[config.mk]
export PLATFORM = asap7
export DESIGN_NAME = ctrl_pipe_unit
export DESIGN_NICKNAME = d
export VERILOG_FILES = /design/src/rtl/ctrl_pkg.sv /design/src/rtl/ctrl_decode.sv /design/src/rtl/ctrl_pipe_unit.sv
export SDC_FILE = /design/constraint.sdc
export NUM_CORES = 1
export LEC_CHECK = 0
export BUFFER_PORTS_ARGS = -buffer_cell BUFx2_ASAP7_75t_R
export CORE_MARGIN = 1
export CORE_UTILIZATION = 35
export CORNER = TC
export CTS_CLUSTER_SIZE = 12
export DETAILED_ROUTE_END_ITERATION = 12
export GPL_TIMING_DRIVEN = 0
export PLACE_DENSITY = 0.64
export SETUP_SLACK_MARGIN = 2.0
export SLEW_MARGIN = 10
export SYNTH_ARGS = -nofsm -noshare
export SYNTH_HDL_FRONTEND = slang
export SYNTH_HIERARCHICAL = 1
export SYNTH_MINIMUM_KEEP_SIZE = 0
export SYNTH_SLANG_ARGS = --single-unit
[constraint.sdc]
# times in ps, capacitances in fF
create_clock -name clk -period 325 [get_ports clk]
set_input_delay 0 -clock clk [delete_from_list [all_inputs] [get_ports clk]]
set_output_delay 0 -clock clk [all_outputs]
set_load 5 [all_outputs]
[src/rtl/ctrl_pkg.sv]
// Shared definitions for the pipelined control unit: opcode patterns,
// the control bundle carried down the pipe, and ALU operation codes.
package ctrl_pkg;

    localparam int CTRL_W = 17;

    localparam logic [2:0] ALU_PASS = 3'b000;
    localparam logic [2:0] ALU_ADD  = 3'b010;
    localparam logic [2:0] ALU_SUB  = 3'b011;

    localparam logic [4:0] LINK_REG = 5'd30;

    // casez patterns on instr[31:21]
    localparam logic [10:0] OP_B    = 11'b000101?????;
    localparam logic [10:0] OP_BL   = 11'b100101?????;
    localparam logic [10:0] OP_BR   = 11'b11010110000;
    localparam logic [10:0] OP_BLT  = 11'b01010100???;
    localparam logic [10:0] OP_CBZ  = 11'b10110100???;
    localparam logic [10:0] OP_ADDI = 11'b1001000100?;
    localparam logic [10:0] OP_ADDS = 11'b10101011000;
    localparam logic [10:0] OP_SUBS = 11'b11101011000;
    localparam logic [10:0] OP_LDUR = 11'b11111000010;
    localparam logic [10:0] OP_STUR = 11'b11111000000;

    typedef enum logic [2:0] {
        BRK_NONE,
        BRK_B,
        BRK_BL,
        BRK_BR,
        BRK_BLT,
        BRK_CBZ
    } br_kind_t;

    typedef struct packed {
        logic       reg_write;
        logic       mem_write;
        logic       mem_read;
        logic       mem_to_reg;
        logic       alu_src;
        logic       immediate;
        logic       set_flags;
        logic       reg2loc;
        logic       blink;
        logic [2:0] alu_op;
        logic [4:0] rd;
    } ctrl_bundle_t;

endpackage

[src/rtl/ctrl_decode.sv]
// Purely combinational opcode decode: control bundle, branch kind and
// which register sources the instruction actually reads.
module ctrl_decode
    import ctrl_pkg::*;
#(
    parameter logic [4:0] XZR_IDX = 5'd31
) (
    input  logic [31:0]  instr,
    output ctrl_bundle_t bundle,
    output br_kind_t     br_kind,
    output logic         use_rn,
    output logic         use_src2,
    output logic [4:0]   rn,
    output logic [4:0]   src2
);

    ctrl_bundle_t raw;
    logic         unused_imm;

    always_comb begin
        raw      = '0;
        br_kind  = BRK_NONE;
        use_rn   = 1'b0;
        use_src2 = 1'b0;
        casez (instr[31:21])
            OP_ADDI: begin
                raw.alu_src   = 1'b1;
                raw.immediate = 1'b1;
                raw.alu_op    = ALU_ADD;
                raw.reg_write = 1'b1;
                raw.rd        = instr[4:0];
                use_rn        = 1'b1;
            end
            OP_ADDS, OP_SUBS: begin
                raw.alu_op    = (instr[30]) ? ALU_SUB : ALU_ADD;
                raw.set_flags = 1'b1;
                raw.reg_write = 1'b1;
                raw.reg2loc   = 1'b1;
                raw.rd        = instr[4:0];
                use_rn        = 1'b1;
                use_src2      = 1'b1;
            end
            OP_LDUR: begin
                raw.alu_src    = 1'b1;
                raw.mem_read   = 1'b1;
                raw.mem_to_reg = 1'b1;
                raw.reg_write  = 1'b1;
                raw.alu_op     = ALU_ADD;
                raw.rd         = instr[4:0];
                use_rn         = 1'b1;
            end
            OP_STUR: begin
                raw.alu_src   = 1'b1;
                raw.mem_write = 1'b1;
                raw.alu_op    = ALU_ADD;
                raw.rd        = instr[4:0];
                use_rn        = 1'b1;
                use_src2      = 1'b1;
            end
            OP_BL: begin
                raw.reg_write = 1'b1;
                raw.blink     = 1'b1;
                raw.rd        = LINK_REG;
                br_kind       = BRK_BL;
            end
            OP_B: begin
                raw.rd  = instr[4:0];
                br_kind = BRK_B;
            end
            OP_BR: begin
                raw.rd   = instr[4:0];
                br_kind  = BRK_BR;
                use_src2 = 1'b1;
            end
            OP_BLT: begin
                raw.rd  = instr[4:0];
                br_kind = BRK_BLT;
            end
            OP_CBZ: begin
                raw.rd   = instr[4:0];
                br_kind  = BRK_CBZ;
                use_src2 = 1'b1;
            end
            default: ;
        endcase
        bundle = raw;
        if (raw.rd == XZR_IDX) bundle.reg_write = 1'b0;
    end

    assign rn         = instr[9:5];
    assign src2       = raw.reg2loc ? instr[20:16] : instr[4:0];
    assign unused_imm = ^instr[15:10];

endmodule

[src/rtl/ctrl_pipe_unit.sv]
// ID-stage control: decode, branch resolution, load-use stall, the
// valid-qualified control pipeline and the architectural NZCV register.
module ctrl_pipe_unit
    import ctrl_pkg::*;
#(
    parameter int         NSTAGE   = 3,
    parameter logic [4:0] XZR_IDX  = 5'd31,
    parameter logic [3:0] FLAG_RST = 4'b0000
) (
    input  logic                     clk,
    input  logic                     reset_n,
    input  logic                     id_valid_i,
    input  logic [31:0]              id_instr_i,
    input  logic                     cbz_zero_i,
    input  logic [3:0]               ex_nzcv_i,
    output logic                     id_ready_o,
    output logic                     br_taken_o,
    output logic                     br_uncond_o,
    output logic                     br_reg_o,
    output logic                     flush_o,
    output logic [NSTAGE-1:0]        stage_valid_o,
    output logic [NSTAGE*CTRL_W-1:0] stage_ctrl_o,
    output logic [3:0]               flags_o
);

    ctrl_bundle_t      id_bundle;
    br_kind_t          id_br;
    logic              use_rn;
    logic              use_src2;
    logic [4:0]        rn;
    logic [4:0]        src2;

    ctrl_bundle_t      ctrl_pn [NSTAGE];
    logic [NSTAGE-1:0] vld_pn;
    logic [3:0]        flags_q;

    ctrl_bundle_t      ctrl_p0;
    logic              vld_p0;
    logic              ex_setflags;
    logic [3:0]        blt_nzcv;
    logic              load_use;
    logic              id_go;

    ctrl_decode #(
        .XZR_IDX (XZR_IDX)
    ) u_decode (
        .instr    (id_instr_i),
        .bundle   (id_bundle),
        .br_kind  (id_br),
        .use_rn   (use_rn),
        .use_src2 (use_src2),
        .rn       (rn),
        .src2     (src2)
    );

    assign ctrl_p0 = ctrl_pn[0];
    assign vld_p0  = vld_pn[0];

    // BLT sees the flags the EX instruction is producing this cycle
    assign ex_setflags = vld_p0 && ctrl_p0.set_flags;
    assign blt_nzcv    = ex_setflags ? ex_nzcv_i : flags_q;

    assign load_use = vld_p0 && ctrl_p0.mem_read && (ctrl_p0.rd != XZR_IDX) &&
                      ((use_rn && (rn == ctrl_p0.rd)) ||
                       (use_src2 && (src2 == ctrl_p0.rd)));

    assign id_ready_o = !(id_valid_i && load_use);
    assign id_go      = id_valid_i && !load_use;

    always_comb begin
        br_taken_o  = 1'b0;
        br_uncond_o = 1'b0;
        br_reg_o    = 1'b0;
        if (id_go) begin
            case (id_br)
                BRK_B, BRK_BL: begin
                    br_taken_o  = 1'b1;
                    br_uncond_o = 1'b1;
                end
                BRK_BR: begin
                    br_taken_o  = 1'b1;
                    br_uncond_o = 1'b1;
                    br_reg_o    = 1'b1;
                end
                BRK_CBZ: br_taken_o = cbz_zero_i;
                BRK_BLT: br_taken_o = blt_nzcv[3] ^ blt_nzcv[0];
                default: ;
            endcase
        end
    end

    assign flush_o = br_taken_o;

    // ID -> EX and down the stages; a stall injects a clean bubble
    always_ff @(posedge clk or negedge reset_n) begin
        if (!reset_n) begin
            vld_pn  <= '0;
            flags_q <= FLAG_RST;
            for (int k = 0; k < NSTAGE; k++) ctrl_pn[k] <= '0;
        end else begin
            vld_pn[0]  <= id_go;
            ctrl_pn[0] <= id_go ? id_bundle : '0;
            for (int k = 1; k < NSTAGE; k++) begin
                vld_pn[k]  <= vld_pn[k-1];
                ctrl_pn[k] <= ctrl_pn[k-1];
            end
            if (ex_setflags) flags_q <= ex_nzcv_i;
        end
    end

    for (genvar g = 0; g < NSTAGE; g++) begin : g_pack
        assign stage_ctrl_o[g*CTRL_W +: CTRL_W] = ctrl_pn[g];
    end

    assign stage_valid_o = vld_pn;
    assign flags_o       = flags_q;

endmodule
==> results of run 1 <==
==> synthesized netlist by cell type (2+ instances only) <==
library cell and n:
INVx1 74, AO21x1 6, NAND2x1 15, BUFx6f 2
XNOR2x1 2, AND2x2 7, OR5x1 3, OR4x1 2
OA21x2 5, OA211x2 4, AND3x2 17, BUFx2 14
OR4x2 2, AO21x2 5, OAI21x1 2, INVx2 2
AOI21x1 2, AND4x1 2, DFFASRHQNx1 58, XOR2x1 2
AOI22x1 2, NOR2x1 3, AND5x1 2, OR3x1 12
OR2x2 5
==> flip-flops by register name (all words and copies together), names as in the netlist <==
name,cells
flags_o,4
stage_ctrl_o,51
stage_valid_o,3
==> metrics by stage <==
stage	TNS, ps	utilization	instance area (µm²)	setup WS [ps]	cells
floorplan	-9.72	-	41.2	-9.72	321
global placement	-703	0.466	50.1	-63.3	488
detailed placement	-736	0.466	50.1	-64.8	488
CTS	-121	0.523	56.2	-39.7	549
global route	-139	0.530	57.0	-39.3	554
finish	-110	0.530	57.0	-33.9	554
==> worst max path at each step <==
| stage | start | slack, ps | depth (start not counted) | to |
|---|---|---|---|---|
| floorplan | id_instr_i[28] | -10 | 11 | flush_o |
| global placement | id_instr_i[27] | -63 | 14 | flush_o |
| detailed placement | id_instr_i[27] | -65 | 14 | flush_o |
| CTS | id_instr_i[28] | -40 | 13 | flush_o |
| global route | id_instr_i[27] | -39 | 14 | flush_o |
| finish | id_instr_i[27] | -34 | 14 | flush_o |
==> repair_timing <==
item                                   in CTS  in global routing
gates resized for setup                    29                  5
hold buffers                               36                  2
pin swaps                                  10                  8
setup buffers                               9                  4
setup endpoints to repair                   5                  5
endpoints found under the hold margin      79                  6
==> metal layers <==
| layer | up-vias | routed length (µm) |
|---|---|---|
| M3 | 155 | 377 |
| M1 | 1161 | - |
| M6 | 0 | 0 |
| M7 | - | 0 |
| M5 | 0 | 56 |
| M2 | 1507 | 253 |
| M4 | 56 | 91 |
==> final cells by class <==
| cell class | count | area, µm² | share of cell area |
|---|---|---|---|
| Timing Repair Buffer | 142 | 11.6 | 0.204 |
| Inverter | 76 | 3.41 | 0.0598 |
| Clock buffer | 16 | 1.74 | 0.0304 |
| Tie cell | 59 | 2.58 | 0.0453 |
| Buffer | 16 | 1.39 | 0.0243 |
| Tap cell | 76 | 2.22 | 0.0389 |
| Multi-Input combinational cell | 111 | 12.1 | 0.212 |
| Sequential cell | 58 | 22.0 | 0.386 |
==> where the power goes <==
| group | switching (mW) | leakage [nW] | internal (mW) |
|---|---|---|---|
| Clock | 0.0694 | 2.08 | 0.0896 |
| Combinational | 0.0282 | 36.7 | 0.0242 |
| Sequential | 0.00119 | 8.32 | 0.120 |
==> cells in the final DEF, fill, tap and decap left out, types with 2 or more instances in the layout <==
cell type,netlist,routed
AND2x2,7,5
AND2x4,1,3
AND3x2,17,17
AND4x1,2,2
AO21x1,6,6
AO21x2,5,5
AOI21x1,2,2
AOI22x1,2,2
BUFx10,0,2
BUFx12f,0,4
BUFx2,14,144
BUFx3,1,14
BUFx6f,2,7
BUFx8,0,3
DFFASRHQNx1,58,58
INVx1,74,73
NAND2x1,15,15
NOR2x1,3,3
OA211x2,4,4
OA21x2,5,5
OAI21x1,2,2
OR2x2,5,5
OR3x1,12,12
OR4x1,2,2
OR4x2,2,2
OR5x1,3,3
TIEHIx1,1,58
XNOR2x1,2,2
XOR2x1,2,2
==> kinds of logic after synthesis <==
logic type      Yosys count  share of synthesized area
compound gates           30                     0.0883
xor+xnor                  6                     0.0264
buf+inv                  93                      0.123
flops                    58                      0.569
other cells               2                    0.00227
simple gates             75                      0.191
==> critical path, delay by kind of cell <==
family,cells,cell delay (ps)
buffers and inverters,5,78
and+or+nand+nor,5,158
xor gates and xnor gates,1,21
AOI/OAI and AO/OA,3,97
==> results.tsv, run 1 <==
metric	value	unit
status	finished, violations left	
violations	setup timing	
reg2reg_depth	8	
overflow	0	
hold_depth	5	
final_layout_size_suffix_gt1_frac	0.485	
synth.distinct_cells	39	
first_global_vias	2929	
drtIter0Drc	60	
cp_slowest_stage_delay	47	ps
core-area	107	µm²
finalHoldViolations	0	
fmax	2790	MHz
r2r-end	stage_ctrl_o[3]	
fillers	588	
cts_tree	done	
grt-busiest-layer	M3	
slowest_stage	OR5x1	
avgSynthCellArea	0.146	µm²
hpwl	598	µm
grt_start_max_net_pins	59	
cellLeakagePower	47.1	nW
postSynthCellCount	264	
min_path_type	in2reg	
slew_viol_final	0	
drc_errors	0	
rrSetupSlack	30	ps
cp-start-kind	primary input	
finalWorstSetupSlack	-33.9	ps
die_height	12.5	µm
clock_latency	60	ps
crit_type	in2out	
finalCritPeriodShare	1.10	
peakVddDrop	2.55	mV
hold_start	id_instr_i[22]	
tightest_slew	255	ps
maxCapViolCount	0	
worstPathCellList	BUFx12f -> INVx4 -> OR5x1 -> OR3x1 -> BUFx6f -> AND2x4 -> AO21x1 -> XNOR2x1 -> OR3x1 -> OR3x1 -> AO21x2 -> OA211x2 -> BUFx6f -> BUFx6f	
holdWs	6.24	ps
arrival	359	ps
cp-end-kind	primary output	
cts_htree_levels	3	
finalCriticalPeriod	359	ps
power.density	5840	nW/µm²
via_per_inst	5.20	
gp_congestion	0.523	
vias	2879	
grt_util_m4	0.0305	
finalPower	333	µW
numCtsBuffers	9	
areaGrowthSynthToFinish	47.6	%
synth_area	38.6	µm²
seq_area_frac_synth	0.569	
synthDominantCellAreaShare	0.569	
die_area	156	µm²
portBuffers	91	
use_m3	0.128	
finalSetupViolations	5	
yosys.area.top_type	DFFASRHQNx1	
ys_ff_latch	58	
n_antenna_cell	0	
postRouteWirelength	779	µm
synth-main-ff-cell	DFFASRHQNx1	
die_w	12.5	µm
fin_nets	513	
dr.pass1.iters	2	
cts_root_buffer	BUFx2	
synth.area.top_cells	DFFASRHQNx1 57%, INVx1 8.4%, AND3x2 4.5%, NAND2x1 3.4%, OR3x1 2.7%	
hold_end	stage_ctrl_o[13]	
postRouteAntennaNets	0	
grt_pass1_wl	1250	µm
cts_buffer_depth	2	
path_clk_slew	25	ps
wl_per_cell	1.41	µm
cts.sinks	58	
r2r_start	stage_ctrl_o[0]	
cp_max_fo	7	
synth-warning-count	33	
async_flop_share	1.00	
fin_worst_skew	6.01	ps
num_rows	38	
m2_usage	0.116	
start_util	0.359	
rsz0062_at_grt	true	
slew-limit-headroom	0.205	
grt_usage	0.0631	
crit_required	325	ps
io_pins	103	
Power figures use the tool's default switching activity.
==> run 2, diff against run 1 <==
- PLACE_DENSITY: 0.64 -> 0.62
- clock period: 325 -> 360 ps (I/O delays scaled with it)
==> results.tsv, run 2 (synthesis gave the netlist of run 1 again) <==
metric	value	unit	change
slew-limit-headroom	0.229		was 0.205
hpwl	588	µm	was 598 µm
cellLeakagePower	45.8	nW	was 47.1 nW
r2r-end	stage_ctrl_o[2]		was stage_ctrl_o[3]
hold_end	stage_ctrl_o[8]		was stage_ctrl_o[13]
final_util	0.522		was 0.530
fmax	2750	MHz	
m2_length	256	µm	was 253 µm
slowest_stage	OR5x1		unchanged
final_area	56.1	µm²	was 57.0 µm²
cp_max_fo	8		was 7
power.density	5300	nW/µm²	was 5840 nW/µm²
rsz0062_at_grt	true		unchanged
gp_congestion	0.517		was 0.523
largest_reg_flops	51		unchanged
dpl_cell_area	50.0	µm²	was 50.1 µm²
peakVddDrop	2.48	mV	was 2.55 mV
overflow	0		unchanged
crit_buf_inv	5		unchanged
drtIter0Drc	46		was 60
first_global_vias	2768		was 2,929
finalCritPeriodShare	1.01		
fin_worst_skew	6.65	ps	was 6.01 ps
tightest_slew	247	ps	was 255 ps
start_util	0.359		unchanged
dr.pass1.iters	2		unchanged
cts_root_buffer	BUFx2		unchanged
route.m4.wl	89	µm	was 91 µm
numCtsBuffers	9		unchanged
num_rows	38		unchanged
grt_usage	0.0628		was 0.0631
worstPathCellList	BUFx12f -> INVx4 -> OR5x1 -> OR3x1 -> BUFx6f -> AND2x4 -> AO21x1 -> XNOR2x1 -> OR3x1 -> OR3x1 -> AO21x2 -> OA211x2 -> BUFx3 -> BUFx6f		was BUFx12f -> INVx4 -> OR5x1 -> OR3x1 -> BUFx6f -> AND2x4 -> AO21x1 -> XNOR2x1 -> OR3x1 -> OR3x1 -> AO21x2 -> OA211x2 -> BUFx6f -> BUFx6f
finalWorstSetupSlack	-3.13	ps	was -33.9 ps
die_height	12.5	µm	unchanged
clock_latency	61	ps	was 60 ps
rrSetupSlack	66	ps	was 30 ps
fin_nets	511		was 513
seqCellArea	22.0	µm²	unchanged
path_clk_slew	24	ps	was 25 ps
via_per_inst	5.10		was 5.20
min_path_type	in2reg		unchanged
m3_length	351	µm	was 377 µm
cp-end-kind	primary output		unchanged
die_w	12.5	µm	unchanged
portBuffers	91		unchanged
cts_htree_levels	3		unchanged
finalSetupViolations	1		was 5
n_antenna_cell	0		unchanged
cts_buffer_depth	2		unchanged
cp_slowest_stage_delay	49	ps	was 47 ps
die_area	156	µm²	unchanged
arrival	363	ps	was 359 ps
slew_viol_final	0		unchanged
cts_tree	done		unchanged
final_layout_size_suffix_gt1_frac	0.480		was 0.485
dp_cells	488		unchanged
critPathTopFamily	simple AND/OR/NAND/NOR gates		unchanged
wl_per_cell	1.36	µm	was 1.41 µm
crit_required	360	ps	was 325 ps
final_cell_mix	147 x BUFx2, 73 x INVx1, 58 x DFFASRHQNx1, 58 x TIEHIx1, 17 x AND3x2		was 144 x BUFx2, 73 x INVx1, 58 x DFFASRHQNx1, 58 x TIEHIx1, 17 x AND3x2
r2r_start	stage_ctrl_o[0]		unchanged
cp-start-kind	primary input		unchanged
io_pins	103		unchanged
multi_input_area	11.9	µm²	was 12.1 µm²
finalCriticalPeriod	363	ps	
fin_setup_tns	-3.13	ps	was -110 ps
areaGrowthSynthToFinish	45.3	%	was 47.6%
stdcell_count	551		was 554
grt_pass1_wl	1250	µm	about the same
grt_start_max_net_pins	59		unchanged
hold_start	id_instr_i[26]		was id_instr_i[22]
finalHoldViolations	0		unchanged
status	finished, violations left		unchanged
reg2reg_depth	8		unchanged
path_common_cell	OR3x1		
vias	2811		was 2,879
violations	setup timing		unchanged
fillers	603		was 588
hold_depth	4		was 5
postRouteWirelength	749	µm	was 779 µm
layout_commonest_cell	BUFx2		unchanged
cts.sinks	58		unchanged
crit_type	in2out		unchanged
drc_errors	0		unchanged
core-area	107	µm²	unchanged
maxCapViolCount	0		unchanged
dp_slack	-41.5	ps	was -64.8 ps
postRouteAntennaNets	0		unchanged
[run 2: cell count changes in the layout (fill, tap and decap cells not counted)]
cell and delta:
INVx2 +1, BUFx6f -2, BUFx10 +1, BUFx4f +1
BUFx2 +3, BUFx3 -3, BUFx8 -1, AND5x2 -1
AND5x1 +1, INVx3 -1, BUFx12f -2
[run 2: tightest hold or removal path: stages]
cell and delay (ps):
BUFx2 20, AND4x1 18, BUFx2 24, AND3x2 21
[run 2: how the worst max path moves through the flow]
stage,slack (ps),from,depth (start not counted),end
2_1_floorplan,8,id_instr_i[27],12,flush_o
3_3_place_gp,-37,id_instr_i[27],14,flush_o
3_5_place_dp,-42,id_instr_i[27],14,flush_o
4_1_cts,-3,id_instr_i[27],14,flush_o
5_1_grt,-13,id_instr_i[27],14,flush_o
6_report,-3,id_instr_i[27],14,flush_o
[run 2: report_power, final]
part	internal [mW]	leakage [nW]	switching, mW
sequential	0.109	8.32	0.00107
clock	0.0806	2.08	0.0621
combinational	0.0198	35.4	0.0250
total	0.209	45.8	0.0881
[run 2: repair_timing]
action	CTS	global route
pin swaps	7	1
setup buffers	4	4
resized for setup	20	5
hold buffers	37	3
hold endpoints to repair	79	9
endpoints found under the setup margin	5	4
[run 2: area by class of cell]
type / count / area share
tie: 59 / 0.0460
timing repair buffer: 139 / 0.193
multi-input combinational: 111 / 0.212
sequential: 58 / 0.392
clock buffer: 15 / 0.0301
tap: 76 / 0.0395
buffer: 17 / 0.0262
inverter: 76 / 0.0606
[run 2: routing by layer]
metal,vias up,track usage,share of wire
M1,1156,-,-
M2,1450,0.128,0.34
M3,147,0.119,0.47
M4,58,0.0307,0.12
M5,0,0.0339,0.068
M6,0,0,0
M7,-,0,0
[run 2: per-stage QoR]
stage / total power, mW / hold slack (ps)
finish: 0.297 / 7.31
global route: 0.310 / 1.90
CTS: 0.299 / 0.606
detailed placement: 0.150 / 27.4
global placement: 0.150 / 27.3
floorplan: 0.136 / -21.2
==> run 3, diff against run 2 <==
- CELL_PAD_IN_SITES_DETAIL_PLACEMENT: unset -> 0
- CELL_PAD_IN_SITES_GLOBAL_PLACEMENT: unset -> 2
- CORE_UTILIZATION: 35 -> 33
- PLACE_DENSITY: 0.62 -> 0.84
==> results.tsv, run 3 (synthesis gave the netlist of run 1 again) <==
metric	value	unit	change
stdcell_count	554		was 551
min_path_type	in2async		was in2reg
dpl_cell_area	50.0	µm²	about the same
seqCellArea	22.0	µm²	unchanged
cp-start-kind	primary input		unchanged
start_util	0.341		was 0.359
postRouteAntennaNets	0		unchanged
slew-limit-headroom	0.209		was 0.229
tightest_slew	253	ps	was 247 ps
io_pins	103		unchanged
gp_congestion	0.515		was 0.517
critPathTopFamily	simple AND/OR/NAND/NOR gates		unchanged
first_global_vias	2876		was 2,768
largest_reg_flops	51		unchanged
switchingPower	101	µW	was 88.1 µW
fillers	647		was 603
portBuffers	91		unchanged
path_clk_slew	23	ps	was 24 ps
p_int	201	µW	was 209 µW
crit_required	360	ps	about the same
die_height	12.8	µm	was 12.5 µm
dp_slack	-39.9	ps	was -41.5 ps
finalWorstSetupSlack	-1.09	ps	was -3.13 ps
grt_pass1_wl	1300	µm	was 1250 µm
core-area	113	µm²	was 107 µm²
cts_tree	done		unchanged
path_common_cell	OR3x1		unchanged
finalCriticalPeriod	361	ps	was 363 ps
arrival	361	ps	was 363 ps
fin_nets	511		unchanged
wl_per_cell	1.42	µm	was 1.36 µm
final_area	56.1	µm²	about the same
combPwrFrac	0.149		was 0.151
cellLeakagePower	45.4	nW	was 45.8 nW
multi_input_area	11.9	µm²	unchanged
finalSetupViolations	1		unchanged
fin_worst_skew	4.69	ps	was 6.65 ps
vias	2873		was 2,811
fin_setup_tns	-1.09	ps	was -3.13 ps
worstPathCellList	BUFx3 -> OR5x1 -> OR3x1 -> BUFx6f -> AND2x4 -> AO21x1 -> XNOR2x1 -> OR3x1 -> OR3x1 -> AO21x2 -> OA211x2 -> BUFx3 -> BUFx6f		was BUFx12f -> INVx4 -> OR5x1 -> OR3x1 -> BUFx6f -> AND2x4 -> AO21x1 -> XNOR2x1 -> OR3x1 -> OR3x1 -> AO21x2 -> OA211x2 -> BUFx3 -> BUFx6f
status	finished, violations left		unchanged
sw_frac_of_total	0.334		was 0.297
areaGrowthSynthToFinish	45.2	%	was 45.3%
cts.sinks	58		unchanged
overflow	0		unchanged
dr.pass1.iters	2		unchanged
slew_viol_final	0		unchanged
rsz0062_at_grt	true		unchanged
clock_latency	62	ps	was 61 ps
postRouteWirelength	784	µm	was 749 µm
n_antenna_cell	0		unchanged
final_layout_size_suffix_gt1_frac	0.481		was 0.480
drc_errors	0		unchanged
drtIter0Drc	49		was 46
die_area	164	µm²	was 156 µm²
m3_length	387	µm	was 351 µm
grt_usage	0.0617		was 0.0628
violations	hold timing, setup timing		was setup timing
layout_commonest_cell	BUFx2		unchanged
slowest_stage	OR5x1		unchanged
pwr-share-clk	0.487		was 0.480
numCtsBuffers	9		unchanged
via_per_inst	5.19		was 5.10
finalCritPeriodShare	1.00		was 1.01
maxCapViolCount	0		unchanged
cts_buffer_depth	2		unchanged
cts_htree_levels	3		unchanged
p_seq_frac	0.364		was 0.369
grt_start_max_net_pins	59		unchanged
dp_cells	490		was 488
crit_buf_inv	4		was 5
final_cell_mix	135 x BUFx2, 73 x INVx1, 58 x DFFASRHQNx1, 58 x TIEHIx1, 17 x AND3x2		was 147 x BUFx2, 73 x INVx1, 58 x DFFASRHQNx1, 58 x TIEHIx1, 17 x AND3x2
cts_root_buffer	BUFx4		was BUFx2
hpwl	608	µm	was 588 µm
peakVddDrop	2.71	mV	was 2.48 mV
holdWs	-2.59	ps	was 7.31 ps
power.density	5380	nW/µm²	was 5300 nW/µm²
cp_max_fo	7		was 8
finalPower	302	µW	was 297 µW
route.m4.wl	74	µm	was 89 µm
cp-end-kind	primary output		unchanged
num_rows	39		was 38
fmax	2770	MHz	was 2750 MHz
m2_length	281	µm	was 256 µm
final_util	0.496		was 0.522
crit_type	in2out		unchanged
cp_slowest_stage_delay	52	ps	was 49 ps
finalHoldViolations	3		was 0
die_w	12.8	µm	was 12.5 µm
==> run 3: final timing paths <==
| kind | slack (ps) | start | endpoint | cells after the start |
|---|---|---|---|---|
| setup / recovery | -1 | id_instr_i[21] | flush_o | 13 |
| hold / removal | -3 | reset_n | flags_o[3] | 2 |
| setup reg to reg | 63 | stage_ctrl_o[0] | stage_ctrl_o[4] | 8 |
| hold reg to reg | 46 | stage_ctrl_o[8] | stage_ctrl_o[25] | 1 |
| max in group asynchronous | 306 | reset_n | stage_ctrl_o[35] | 2 |
| min in group clk | 3 | id_valid_i | stage_ctrl_o[10] | 4 |
==> run 3: repair_timing <==
item / 4_1_cts / 5_1_grt
endpoints found under the hold margin: 79 / 2
resized for setup: 21 / 2
hold buffers: 37 / 1
gates cloned: 0 / 0
pin swaps: 7 / 0
setup endpoints to repair: 5 / 3
setup buffers: 6 / 4
==> run 3: power groups by stage <==
| stage | clock, mW | combinational, mW | sequential [mW] |
|---|---|---|---|
| finish | 0.147 | 0.0449 | 0.110 |
| detailed placement | 0 | 0.0370 | 0.113 |
| global route | 0.157 | 0.0475 | 0.110 |
| floorplan | 0 | 0.0224 | 0.113 |
| CTS | 0.150 | 0.0445 | 0.110 |
| global placement | 0 | 0.0368 | 0.113 |
==> run 3: metal layers <==
layer | share of wire | up-vias | track usage
M5 | 0.052 | 0 | 0.0286
M7 | 0 | - | 0
M1 | - | 1156 | -
M3 | 0.49 | 157 | 0.124
M4 | 0.094 | 53 | 0.0282
M2 | 0.36 | 1507 | 0.123
M6 | 0 | 0 | 0
==> run 3: area by class of cell <==
type                            count  area share
Sequential cell                    58       0.392
Multi-Input combinational cell    111       0.212
Timing Repair Buffer              139       0.191
Inverter                           76      0.0608
Tie cell                           59      0.0460
Tap cell                           78      0.0406
Buffer                             17      0.0263
Clock buffer                       11      0.0231
Clock inverter                      5     0.00780
